File: src/rtl/seg_spin_decoder.sv
// Receive-side monitor for the spinning seven-segment driver: measures per-segment duty,
// picks the brightest segment as the head and tracks spin position, direction and step period.
module seg_spin_decoder #(
    parameter int WINDOW_WIDTH = 6,
    parameter int MIN_LEVEL    = 4,
    parameter int PERIOD_WIDTH = 16
) (
    input  logic                    clk,
    input  logic                    reset,
    input  logic [6:0]              seg_in,
    input  logic                    invert,
    output logic [27:0]             seg_level,
    output logic [2:0]              position,
    output logic                    direction,
    output logic                    locked,
    output logic                    step_valid,
    output logic                    step_error,
    output logic [PERIOD_WIDTH-1:0] step_period
);

    localparam int CW    = WINDOW_WIDTH + 1;
    localparam int SHIFT = WINDOW_WIDTH - 4;

    typedef enum logic {StSearch, StLocked} state_t;

    logic [6:0]              seg_s1, seg_s2;
    logic                    inv_s1, inv_s2;
    logic [6:0]              sample;
    logic [WINDOW_WIDTH-1:0] win_cnt;
    logic                    win_end;
    logic                    head_due;
    logic [CW-1:0]           high_cnt [7];
    logic [3:0]              level [7];
    logic [PERIOD_WIDTH-1:0] period_cnt;
    state_t                  state;

    logic [3:0] head_lvl;
    logic [2:0] head_seg;
    logic       head_ok;
    logic       head_same;
    logic [2:0] cand_a, cand_b, pos_fwd, pos_bwd;

    function automatic logic [3:0] scale(input logic [CW-1:0] sum);
        logic [CW-1:0] s;
        s = sum >> SHIFT;
        return (s > CW'(15)) ? 4'd15 : s[3:0];
    endfunction

    function automatic logic [2:0] seg_to_pos(input logic [2:0] seg);
        case (seg)
            3'd0:    return 3'd0;
            3'd1:    return 3'd1;
            3'd2:    return 3'd5;
            3'd3:    return 3'd4;
            3'd4:    return 3'd3;
            3'd5:    return 3'd7;
            default: return 3'd2;
        endcase
    endfunction

    function automatic logic [2:0] pos_to_seg(input logic [2:0] pos);
        case (pos)
            3'd0:    return 3'd0;
            3'd1:    return 3'd1;
            3'd2:    return 3'd6;
            3'd3:    return 3'd4;
            3'd4:    return 3'd3;
            3'd5:    return 3'd2;
            3'd6:    return 3'd6;
            default: return 3'd5;
        endcase
    endfunction

    assign sample  = seg_s2 ^ {7{inv_s2}};
    assign win_end = &win_cnt;
    assign locked  = (state == StLocked);

    always_comb begin
        for (int i = 0; i < 7; i++) begin
            seg_level[4*i +: 4] = level[i];
        end
    end

    // Lowest index wins ties because only a strictly greater level replaces the head.
    always_comb begin
        head_lvl = level[0];
        head_seg = 3'd0;
        for (int i = 1; i < 7; i++) begin
            if (level[i] > head_lvl) begin
                head_lvl = level[i];
                head_seg = 3'(i);
            end
        end
    end

    assign head_ok   = {28'd0, head_lvl} >= 32'(MIN_LEVEL);
    assign head_same = (head_seg == pos_to_seg(position));
    assign cand_a    = seg_to_pos(head_seg);
    assign cand_b    = (head_seg == 3'd6) ? 3'd6 : cand_a;
    assign pos_fwd   = position + 3'd1;
    assign pos_bwd   = position - 3'd1;

    always_ff @(posedge clk or negedge reset) begin
        if (!reset) begin
            seg_s1   <= '0;
            seg_s2   <= '0;
            inv_s1   <= 1'b0;
            inv_s2   <= 1'b0;
            win_cnt  <= '0;
            head_due <= 1'b0;
            for (int i = 0; i < 7; i++) begin
                high_cnt[i] <= '0;
                level[i]    <= '0;
            end
        end else begin
            seg_s1   <= seg_in;
            seg_s2   <= seg_s1;
            inv_s1   <= invert;
            inv_s2   <= inv_s1;
            win_cnt  <= win_cnt + 1'b1;
            head_due <= win_end;
            for (int i = 0; i < 7; i++) begin
                if (win_end) begin
                    // Include the window's final sample so a full-on line measures 2^W.
                    level[i]    <= scale(high_cnt[i] + CW'(sample[i]));
                    high_cnt[i] <= '0;
                end else begin
                    high_cnt[i] <= high_cnt[i] + CW'(sample[i]);
                end
            end
        end
    end

    always_ff @(posedge clk or negedge reset) begin
        if (!reset) begin
            state       <= StSearch;
            position    <= '0;
            direction   <= 1'b0;
            step_valid  <= 1'b0;
            step_error  <= 1'b0;
            step_period <= '0;
            period_cnt  <= '0;
        end else begin
            step_valid <= 1'b0;
            step_error <= 1'b0;
            period_cnt <= (&period_cnt) ? period_cnt : period_cnt + 1'b1;
            if (head_due) begin
                if (!head_ok) begin
                    state <= StSearch;
                end else if (state == StSearch) begin
                    state      <= StLocked;
                    position   <= cand_a;
                    period_cnt <= '0;
                end else if (!head_same) begin
                    if (cand_a == pos_fwd || cand_b == pos_fwd) begin
                        position    <= pos_fwd;
                        direction   <= 1'b1;
                        step_valid  <= 1'b1;
                        step_period <= period_cnt;
                    end else if (cand_a == pos_bwd || cand_b == pos_bwd) begin
                        position    <= pos_bwd;
                        direction   <= 1'b0;
                        step_valid  <= 1'b1;
                        step_period <= period_cnt;
                    end else begin
                        position   <= cand_a;
                        step_error <= 1'b1;
                    end
                    period_cnt <= '0;
                end
            end
        end
    end

endmodule
File: config.mk
export PLATFORM = asap7
export DESIGN_NAME = seg_spin_decoder
export DESIGN_NICKNAME = d
export VERILOG_FILES = /design/src/rtl/seg_spin_decoder.sv
export SDC_FILE = /design/constraint.sdc
export NUM_CORES = 1
export LEC_CHECK = 0
export ABC_CLOCK_PERIOD_IN_PS = 931
export BUFFER_PORTS_ARGS = -buffer_cell BUFx3_ASAP7_75t_R
export CAP_MARGIN = 10
export CORE_ASPECT_RATIO = 1.4
export CORE_UTILIZATION = 60
export CORNER = TC
export CTS_CLUSTER_DIAMETER = 25
export DETAILED_ROUTE_END_ITERATION = 8
export PLACE_DENSITY = 0.79
export SETUP_SLACK_MARGIN = 15.0
export SKIP_CTS_REPAIR_TIMING = 1
export SLEW_MARGIN = 15
export SYNTH_ARGS = -nofsm -noshare
export SYNTH_HDL_FRONTEND = slang
export SYNTH_SLANG_ARGS = --single-unit
File: constraint.sdc
# times in ps, capacitances in fF
create_clock -name clk -period 931 [get_ports clk]
set_input_delay 0 -clock clk [delete_from_list [all_inputs] [get_ports clk]]
set_output_delay 0 -clock clk [all_outputs]
set_load 2 [all_outputs]
* After elaboration in Yosys (flattened, before gate mapping)
Cells that the tools add are included.
** Storage, ports and cells
- Output and inout port bits :: 51
- Bits in registers :: 139
- Bits of input ports :: 10
** Cells by class
- Equal/unequal tests :: 18
- Order comparisons :: 14
- Multiplexer cells :: 55
- Bitwise logic cells :: 2
- Add/sub/neg operators :: 11
- Reduce and logical (&&, ||, !) cells :: 10
** Operators by type and width (count)
- $mux 16 :: 7
- $mux 4 :: 13
- $add 7x1->7 :: 7
- $mux 7 :: 7
- $pmux 3 s6 :: 2
- $gt 5x4->1 const B :: 7
- $mux 3 :: 10
- $gt 4x4->1 :: 6
- $eq 3x3->1 const B :: 6
- $add 16x1->16 const B :: 1
- $mux 1 :: 16
- $reduce_and 16->1 :: 1
- $eq 3x3->1 :: 5
- $eq 3x2->1 const B :: 4
- $xor 7x7->7 :: 1
- $add 6x1->6 const B :: 1
- $eq 3x1->1 const B :: 2
- $logic_not 3->1 :: 2
- $reduce_and 6->1 :: 1
- $reduce_and 5->1 :: 1
- $ge 4x3->1 const B :: 1
- $add 3x1->3 const B :: 1
- $reduce_and 3->1 :: 1
- $sub 3x1->3 const B :: 1
- 5 further kinds :: 6

* Depth between registers and ports, before layout
Gate-level depths: netlist (run 1).
- Depth after elaboration :: 23
- Depth in mapped cells :: 23
- Gate-level depth less buffers :: 22

* Worst setup path after synthesis (run 1)
No wires, ideal clock.
- Path type :: register -> register
- Start :: register level, in the netlist seg_level[4]
- End :: register step_period[1]
- Cell stages (with the launch flop) :: 23
- Setup slack :: 118.4 ps
- Path buffers :: 1
- Library setup time :: 18.8 ps
- Arrival :: 793.8 ps
- Cell sequence :: DFFASRHQNx1 > INVx4 > OA211x2 > OA22x2 > OAI21x1 > AOI211x1 > OA21x2 > OR4x1 > AND5x2 > OR4x1 > OA211x2 > OA211x2 > OR3x1 > OA21x2 > OA211x2 > AO221x1 > OA21x2 > AND3x2 > OR4x1 > OR3x2 > INVx6 > BUFx12f > OA21x2
** Between the ends
- Word-level cells in the longest chain between the ends :: 19
- Elaborated cells between the ends (all ways) :: 39
** Ends and longest elaborated chain
- from (decl) :: RTL line 33 : logic [3:0] level [7];
- from (signal, indexed assignment) :: RTL line 125 : level[i] <= scale(high_cnt[i] + CW'(sample[i]));
- $gt 4x4->1 :: RTL line 89 : if (level[i] > head_lvl) begin
- $mux 4 :: RTL line 89
- $gt 4x4->1 :: RTL line 89
- $mux 4 :: RTL line 89
- $gt 4x4->1 :: RTL line 89
- $mux 4 :: RTL line 89
- $gt 4x4->1 :: RTL line 89
- $mux 4 :: RTL line 89
- [3 not listed]
- $mux 3 :: RTL line 89
- $eq 3x3->1, or another cell as far along :: RTL line 50 : case (seg)
- $pmux 3 s6 :: RTL line 50
- $mux 3 :: RTL line 99 : assign cand_b = (head_seg == 3'd6) ? 3'd6 : cand_a;
- $eq 3x3->1, on equally long branches :: RTL line 155, 160
- $logic_or 1x1->1, on equally long branches :: RTL line 155, 160
- $reduce_bool 2->1 (no line)
- $reduce_and 5->1 (no line)
- to (signal assigned) :: RTL line 159 : step_period <= period_cnt;
- to (signal assigned) :: RTL line 164 : step_period <= period_cnt;
- to (decl) :: RTL line 18 : output logic [PERIOD_WIDTH-1:0] step_period
Parallel ways exist; a longest one is shown, timed or not.
A chain may end at the register's enable or synchronous reset.

* Worst setup path after layout (run 1)
- Start :: register level, in the netlist seg_level[4]
- End :: register step_period[2]
Same word-level chain as after synthesis.

==> summary.md, run 1 <==
| Metric | Value |
|---|---|
| Outcome | finished clean |
| Nets | ~980 |
| Die H | ~18 um |
| WL final | 1860 um |
| Delay of the slowest cell on the worst path | roughly 72 ps |
| Fill count | roughly 900 |
| Top_reg_cell synth | DFFASRHQNx1 |
| Die ar. | between 200 and 250 sq um |
| Number of global-route vias before repair | between 6000 and 7000 |
| DP HPWL | about 1300 um |
| Largest net degree at the start of global routing | slightly above 80 |
| Fraction of layout cells with a size suffix above 1 | 0.379 |
| Avg WL per Cell | roughly 1.7 um |
| Antenna diodes | 0 |
| Simple-Gate Fraction of Synth Area | 0.223 |
| TritonCTS Buffers | 17 |
| Crit Path Max Fanout | 33 |
| Final instance area | between 100 and 150 sq um |
| CTS max path bufs | 2 |
| Row count | 58 |
| Required time worst endpoint | ~1000 ps |
| Adder-cell share of the synthesized area | 0.00241 |
| Final Util | 0.737 |
| Post-place setup slack | ~83 ps |
| Leak | 111 nW |
| Crit-path slowest cell | DFFASRHQNx1 |
| Multi-input logic area | approximately 50 sq um |
| M2 wire length | slightly above 600 um |
| Clk Latency, worst-skew pair | ~85 ps |
| Wire length on M4 | 128 um |
| Max Transition Viols Final | 0 |
| Placed cell area | 122 sq um |
| Antenna Nets Post-Route | 0 |
| Register area | roughly 53 sq um |
| Synth Area per Inst | around 0.15 sq um |
| Max Cap Viol | 0 |
| Worst Hold Class | input port to asynchronous set/reset pin |
| Chip Width | 13.4 um |
| Fin crit period | roughly 860 ps |
| Wire length on M3 | ~1100 um |
| IO Count | 61 |
| Residual DRC count | 0 |
| PortBufs | 60 |
| WS Path Type | flop to flop |
| Critical path buffers and inverters | 2 |
| Most frequent cells in the layout | DFFASRHQNx1, TIEHIx1, INVx1 |
| Clock Skew | between 7 and 8 ps |
| Root Buffer | BUFx4 |
| Pwr Total | 0.496 mW |
| P per Cell Area | roughly 3800 nW/um^2 |
| Seq/Total Area, Yosys | 0.484 |
| P&R area growth vs syn | 20.3% |
| H-tree levels | 4 |
| CTS tree | built |
| First DRT Iteration DRCs | 140 |
| Yosys warning total | 1 |
| Peak Freq | between 1000 and 1500 MHz |
| Flops & latches, synth | 139 |
| Synth unique cells | 45 |
| CP top delay family | compound AO/OA/AOI/OAI gates |
| Period Utilization, post-route | 0.927 |
| Initial Util | 0.613 |
| Final hold violation count | 0 |
| Setup TNS | 0 ps |
| FFs w/ async S/R, synth | 1.00 |
| Congestion Overflow GR | 0 |
| Post-synthesis cell count | just over 700 |
| XOR/XNOR Fraction of Synth Area | 0.0708 |
| CTS Sinks | around 140 |
| Final worst slack | 68.4 ps |
| Startpoint types | flop |
| RSZ-0062 raised after global routing | false |
| Post-synthesis compound-gate area fraction | 0.170 |
| DR pass1 iterations | 4 |
| Main combinational cell family by area after synthesis | simple AND/OR/NAND/NOR gates |
| CP arrival | 928 ps |
| Synthesized area | 109 sq um |
| CP Cell Sequence | INVx4, OA211x2, OA22x2, OAI21x1, AOI211x1, OA21x2, OR4x1, AND5x2, OR4x1, OA211x2, OA211x2, OR3x1, OA21x2, OA211x2, AO221x1, OA21x2, AND3x2, OR4x1, OR3x2, INVx6, OA21x2 |
| First-pass GRT wire length | between 3000 and 4000 um |
| GRT Overall Usage | 0.0946 |
| Clk slew on worst S/H paths | 15 ps |
| Slew HR | 0.354 |
| Gpl congestion | 0.557 |
| Worst-margin pin slew | slightly above 200 ps |
| # setup viols final | 0 |
| DR vias | 7152 |
| DR vias/cell | 6.52 |
| Peak supply drop | approximately 1.5 mV |
| CP Capture Type | flop |
| Core area | around 180 sq um |
==> power breakdown <==
group	total [mW]	switching [mW]	internal (mW)
clock	0.165	0.0742	0.0912
combinational	0.126	0.0486	0.0769
sequential	0.205	0.0304	0.175
==> logic make-up (layout without fill, tap and decap cells) <==
family,count (synthesis),count (layout)
and+or+nand+nor,267,267
AOI/OAI and AO/OA,162,162
DFF,139,139
buffers and inverters,95,224
xor gates and xnor gates,48,48
adders and majority gates,2,2
other,1,139
==> path summary, 6_finish.rpt <==
path	start	to	slack (ps)	cells after the start
setup / recovery	seg_level[4]$_DFFE_PN0P_	step_period[2]$_DFFE_PN0P_	68	21
hold / removal	reset	step_period[3]$_DFFE_PN0P_	13	6
setup reg to reg	seg_level[4]$_DFFE_PN0P_	step_period[2]$_DFFE_PN0P_	68	21
hold reg to reg	inv_s1$_DFF_PN0_	inv_s2$_DFF_PN0_	45	1
max in group asynchronous	reset	seg_level[19]$_DFFE_PN0P_	866	5
min in group clk	seg_in[1]	seg_s1[1]$_DFF_PN0_	17	7
==> cell usage after synthesis, types with 3 or more instances <==
| library cell | n | area (sq um) |
|---|---|---|
| AND2x2 | 64 | 5.60 |
| AND3x1 | 34 | 2.97 |
| AO21x1 | 27 | 2.36 |
| AO32x1 | 3 | 0.350 |
| AOI211x1 | 6 | 1.05 |
| AOI21x1 | 8 | 0.933 |
| BUFx12f | 3 | 0.787 |
| BUFx2 | 15 | 1.09 |
| DFFASRHQNx1 | 139 | 52.7 |
| INVx1 | 71 | 3.11 |
| INVx2 | 3 | 0.175 |
| NAND2x1 | 42 | 3.67 |
| NOR2x1 | 16 | 1.40 |
| NOR3x1 | 3 | 0.481 |
| OA211x2 | 20 | 2.33 |
| OA21x2 | 56 | 5.72 |
| OAI21x1 | 28 | 3.27 |
| OAI22x1 | 3 | 0.437 |
| OR2x2 | 16 | 1.40 |
| OR2x4 | 3 | 0.350 |
| OR3x1 | 66 | 5.77 |
| OR4x1 | 13 | 1.33 |
| XNOR2x2 | 10 | 1.60 |
| XOR2x2 | 37 | 5.93 |
==> sequential cells by signal, summed over array words and instances (netlist names), 3 cells and up <==
name and flops:
position 3, high_cnt 49, step_period 16, period_cnt 16
seg_s2 7, win_cnt 6, seg_level 28, seg_s1 7
==> routing by layer <==
| metal | share of wire | global-route usage |
|---|---|---|
| M5 | 0.019 | 0.0236 |
| M4 | 0.069 | 0.0248 |
| M2 | 0.33 | 0.187 |
| M3 | 0.58 | 0.222 |
| M7 | 0 | 0 |
| M6 | 0 | 0 |
==> worst register-to-register path, stage by stage, from the launching register on <==
cell	delay [ps]
DFFASRHQNx1	72
INVx4	12
OA211x2	37
OA22x2	33
OAI21x1	39
AOI211x1	48
OA21x2	44
OR4x1	41
AND5x2	39
OR4x1	40
OA211x2	37
OA211x2	49
OR3x1	39
OA21x2	24
OA211x2	33
AO221x1	31
OA21x2	33
AND3x2	28
OR4x1	46
OR3x2	46
INVx6	23
OA21x2	49
==> layout make-up <==
type                       instances  area share
clock inverter                    12     0.00969
tap                              116      0.0258
sequential                       139       0.402
tie                              139      0.0464
timing repair buffer             115      0.0718
multi-input combinational        479       0.387
inverter                          77      0.0272
clock buffer                      20      0.0294
==> through the flow <==
stage / hold slack (ps) / std cells
after global placement: 4.08 / 1012
after detailed placement: 4.09 / 1012
final: 13.0 / 1097
after floorplan: -21.2 / 852
after global routing: 12.8 / 1097
after CTS: -87.2 / 1044
Power figures use the tool's default switching activity.
==> run 2, diff against run 1 <==
Settings changed: REMOVE_ABC_BUFFERS set to 1.
==> summary.md, run 2 (synthesized netlist as in run 1, its figures left out) <==
| Metric | Value |
|---|---|
| CTS max path bufs | 2 |
| P&R area growth vs syn | 20.4% |
| Most flop-heavy register | high_cnt |
| DR vias/cell | slightly below 7 |
| DR vias | 7393 |
| Root Buffer | BUFx4 |
| Crit Path Max Fanout | 33 |
| CP Cell Sequence | INVx4, OA211x2, OA22x2, OAI21x1, AOI211x1, OA21x2, OR4x1, AND5x2, OR4x1, OA211x2, OA211x2, OR3x1, OA21x2, OA211x2, AO221x1, OA21x2, AND3x2, OR4x1, OR3x2, INVx6, OA21x2 |
| Clock Skew | between 5 and 6 ps |
| H-tree levels | 4 |
| Congestion Overflow GR | 0 |
| Row count | just under 60 |
| Clk slew on worst S/H paths | around 15 ps |
| P per Cell Area | 3850 nW/um^2 |
| Chip Width | ~13 um |
| R2R depth | 21 |
| DP HPWL | roughly 1400 um |
| Die ar. | 240 sq um |
| Avg WL per Cell | 1.80 um |
| Delay of the slowest cell on the worst path | just over 70 ps |
| Max reg flops | 49 |
| CTS Sinks | about 140 |
| Antenna diodes | 0 |
| Worst Hold Class | input port to asynchronous set/reset pin |
| Fin Hold WS | 4.54 ps |
| WL final | 1980 um |
| Clk Latency, worst-skew pair | around 84 ps |
| Period Utilization, post-route | 0.925 |
| Initial Util | 0.613 |
| Setup TNS | 0 ps |
| Core area | 178 sq um |
| DP Cell Count | just over 1000 |
| Gpl congestion | between 0.5 and 0.6 |
| WS Path Type | flop to flop |
| Crit-path slowest cell | DFFASRHQNx1 |
| Nets | just under 1000 |
| Required time worst endpoint | about 1000 ps |
| Largest net degree at the start of global routing | 79 |
| DR pass1 iterations | 3 |
| Antenna Nets Post-Route | 0 |
| First-pass GRT wire length | between 3000 and 4000 um |
| Fin crit period | approximately 860 ps |
| TritonCTS Buffers | 17 |
| Fraction of layout cells with a size suffix above 1 | 0.379 |
| PortBufs | 60 |
| CP Capture Type | flop |
| Fill count | 910 |
| CP arrival | 925 ps |
| IO Count | 61 |
| RSZ-0062 raised after global routing | false |
| Max Cap Viol | 0 |
| Die H | roughly 18 um |
| Slew HR | 0.230 |
| Final Util | 0.739 |
| Most frequent cells in the layout | DFFASRHQNx1, TIEHIx1, INVx1 |
| Peak Freq | ~1200 MHz |
| Startpoint types | flop |
| Worst-margin pin slew | ~250 ps |
| Number of global-route vias before repair | 6929 |
| Register area | 52.7 sq um |
| First DRT Iteration DRCs | 110 |
| Multi-input logic area | 50.7 sq um |
| Residual DRC count | 0 |
| Cell Count, Final, Fillers Out | 1096 |
| Max Transition Viols Final | 0 |
| Outcome | finished clean |
| Leak | between 100 and 150 nW |
| CTS tree | built |
| GRT Overall Usage | 0.102 |
| Peak supply drop | approximately 1.6 mV |
| # setup viols final | 0 |
| Final hold violation count | 0 |
## run 2: final timing paths
kind	startpoint	to	slack [ps]
worst max register to register	seg_level[4]$_DFFE_PN0P_	step_period[13]$_DFFE_PN0P_	70
min in group clk	seg_in[1]	seg_s1[1]$_DFF_PN0_	18
worst max-delay path	seg_level[4]$_DFFE_PN0P_	step_period[13]$_DFFE_PN0P_	70
max in group asynchronous	reset	high_cnt[27]$_DFF_PN0_	842
worst min-delay path	reset	step_period[3]$_DFFE_PN0P_	5
worst min register to register	seg_s1[5]$_DFF_PN0_	seg_s2[5]$_DFF_PN0_	45
## run 2: worst max-delay path: cells and delay by family (launching register included)
| family | cells | cell delay, ps |
|---|---|---|
| compound gates | 12 | 440 |
| buf+inv | 2 | 38 |
| flops | 1 | 72 |
| simple gates | 7 | 278 |
## run 2: layout make-up
| type | count | share of cell area |
|---|---|---|
| Multi-Input combinational cell | 479 | 0.387 |
| Inverter | 77 | 0.0271 |
| Sequential cell | 139 | 0.402 |
| Clock buffer | 24 | 0.0341 |
| Timing Repair Buffer | 115 | 0.0717 |
| Tie cell | 139 | 0.0464 |
| Clock inverter | 7 | 0.00645 |
| Tap cell | 116 | 0.0258 |
## run 2: routing by layer
| metal | GRT usage | vias up | wire length (um) |
|---|---|---|---|
| M1 | - | 2788 | - |
| M7 | 0 | - | 0 |
| M3 | 0.234 | 422 | 1130 |
| M5 | 0.0323 | 0 | 62 |
| M2 | 0.199 | 4123 | 613 |
| M6 | 0 | 0 | 0 |
| M4 | 0.0293 | 60 | 169 |
## run 2: per-stage QoR
stage | power [mW] | instance area, sq um | worst slack [ps]
2_1_floorplan | 0.314 | 113 | 119
5_1_grt | 0.519 | 131 | 53.0
4_1_cts | 0.502 | 127 | 78.8
3_3_place_gp | 0.325 | 122 | 104
6_report | 0.505 | 131 | 69.8
3_5_place_dp | 0.330 | 122 | 84.3
## run 2: where the power goes
group          internal, mW  total (mW)  switching [mW]
Combinational        0.0768       0.126          0.0491
Clock                 0.101       0.173          0.0711
Sequential            0.175       0.206          0.0311
Total                 0.353       0.505           0.151
==> run 3, diff against run 2 <==
Settings changed: ABC_CLOCK_PERIOD_IN_PS 931 to 741, CORE_ASPECT_RATIO 1.4 to not set, CORE_MARGIN set to 1, CORE_UTILIZATION 60 to 55, PLACE_DENSITY 0.79 to 0.77.
Clock period 931 ps to 741 ps, I/O delays scaled along.
==> summary.md, run 3 (synthesized netlist as in run 1, its figures left out) <==
| Metric | Value |
|---|---|
| Congestion Overflow GR | 0 |
| M4 usage | 0.0268 |
| Most frequent cells in the layout | DFFASRHQNx1, TIEHIx1, BUFx3 |
| CTS max path bufs | 2 |
| DR pass1 iterations | 4 |
| Worst-margin pin slew | 227 ps |
| H-tree levels | 4 |
| IO Count | about 60 |
| Placed cell area | about 130 sq um |
| Max reg flops | 49 |
| Worst Hold Class | input port to asynchronous set/reset pin |
| First DRT Iteration DRCs | between 150 and 200 |
| TritonCTS Buffers | 17 |
| Routing usage on M3 | 0.184 |
| WL final | between 1500 and 2000 um |
| Pwr Total | 0.634 mW |
| Slew HR | 0.292 |
| PortBufs | 60 |
| Most flop-heavy register | high_cnt |
| Fraction of layout cells with a size suffix above 1 | 0.424 |
| M2 Use GR | 0.197 |
| DR vias/cell | approximately 6.7 |
| Nets | about 1000 |
| CP arrival | about 840 ps |
| Fin Hold WS | 7.99 ps |
| Final worst slack | -35.8 ps |
| Avg WL per Cell | about 1.7 um |
| Max Transition Viols Final | 0 |
| Fill count | 976 |
| Internal power | around 0.44 mW |
| First-pass GRT wire length | slightly above 3000 um |
| Logic pwr share | 0.247 |
| Clk slew on worst S/H paths | between 15 and 20 ps |
| Number of global-route vias before repair | about 6600 |
| Switching Share | 0.313 |
| Root Buffer | BUFx4 |
| Clk Latency, worst-skew pair | roughly 85 ps |
| Antenna diodes | 0 |
| Period Utilization, post-route | 1.05 |
| DP HPWL | ~1400 um |
| Sequential power share | 0.407 |
| P&R area growth vs syn | 26.5% |
| Gr busiest metal | M2 |
| # setup viols final | 36 |
| Peak supply drop | approximately 2.1 mV |
| Leak | 127 nW |
| Clock Skew | approximately 6.5 ps |
| Chip Width | ~16 um |
| CTS tree | built |
| Register area | 52.7 sq um |
| Core area | about 190 sq um |
| Net switching power | around 0.20 mW |
| Outcome | finished, violations left |
| Fin crit period | between 700 and 800 ps |
| Gpl congestion | ~0.55 |
| CP Capture Type | flop |
| Multi-input logic area | roughly 51 sq um |
| Post-place setup slack | -35.7 ps |
| Peak Freq | ~1300 MHz |
| Crit Path Max Fanout | 8 |
| P per Cell Area | 4600 nW/um^2 |
| GRT Overall Usage | 0.0881 |
| Antenna Nets Post-Route | 0 |
| Residual DRC count | 0 |
| Die ar. | ~260 sq um |
| Required time worst endpoint | between 800 and 900 ps |
| Die H | about 16 um |
| Startpoint types | flop |
| DR vias | about 7600 |
| Row count | 51 |
| Clock power share | 0.346 |
| RR Startpoint | seg_level[4]$_DFFE_PN0P_ |
| Critical path origin | seg_level[4]$_DFFE_PN0P_ |
| RSZ-0062 raised after global routing | true |
| CTS Sinks | about 140 |
| WS Path Type | flop to flop |
| Failing checks | negative setup slack |
| Initial Util | 0.563 |
| Max Cap Viol | 0 |
| Largest net degree at the start of global routing | between 70 and 80 |
| Final hold violation count | 0 |
| Final instance area | between 100 and 150 sq um |
[run 3: cell types whose count changed in the layout (fill, tap and decap cells not counted), moves of 2 or more]
cell / delta
AO21x1: -2
AO21x2: +2
BUFx2: -2
BUFx3: +59
BUFx6f: +3
INVx4: +2
INVx5: +3
NOR2x1: -2
NOR2x2: +2
[run 3: area by class of cell]
class                   instances  share of cell area
clock buffers                  20              0.0287
clock inverters                12              0.0135
inverters                      77              0.0258
multi-input cells             480               0.373
flip-flops and latches        139               0.382
well taps                     102              0.0216
tie cells                     139              0.0441
repair buffers                177               0.109
repair inverters                3             0.00201
[run 3: final timing paths]
check	to	slack [ps]	depth (start not counted)
hold / removal	step_period[14]$_DFFE_PN0P_	8	6
setup reg to reg	step_period[9]$_DFFE_PN0P_	-36	24
min in group clk	seg_s1[0]$_DFF_PN0_	17	7
max in group asynchronous	seg_level[3]$_DFFE_PN0P_	654	5
hold reg to reg	seg_s2[5]$_DFF_PN0_	44	1
setup / recovery	step_period[9]$_DFFE_PN0P_	-36	24
[run 3: metal layers]
metal,vias up,wire length (um)
M7,-,0
M6,0,0
M5,0,38
M4,41,189
M3,395,1060
M2,4287,705
M1,2922,-
[run 3: worst max-delay path, cell delays in order (launching register included)]
cell and delay [ps]:
DFFASRHQNx1 70, INVx4 11, OA211x2 36, OA22x2 34, OA211x2 38, AOI211x1 21, BUFx3 23, OAI21x1 13
AO222x2 46, AND5x2 25, BUFx6f 20, AOI21x1 19, OAI21x1 19, OAI22x1 37, OR3x1 31, BUFx3 20
OAI21x1 15, MAJx2 33, OA211x2 31, OA21x2 33, AND3x2 24, OR4x1 41, OR3x2 61, INVx4 23
OA21x2 26
[run 3: power by group through the flow]
stage	logic (mW)	clock network (mW)	registers, mW
after floorplan	0.137	0	0.257
after global placement	0.149	0	0.260
after detailed placement	0.151	0	0.262
after CTS	0.152	0.221	0.258
after global routing	0.164	0.229	0.260
final	0.157	0.220	0.258
[run 3: through the flow]
stage                     setup TNS, ps   util  std cells
after floorplan                   -1857      -        834
after global placement             -735  0.653       1052
after detailed placement           -905  0.653       1052
after CTS                         -1124  0.683       1084
after global routing              -1374  0.713       1149
final                              -804  0.713       1149
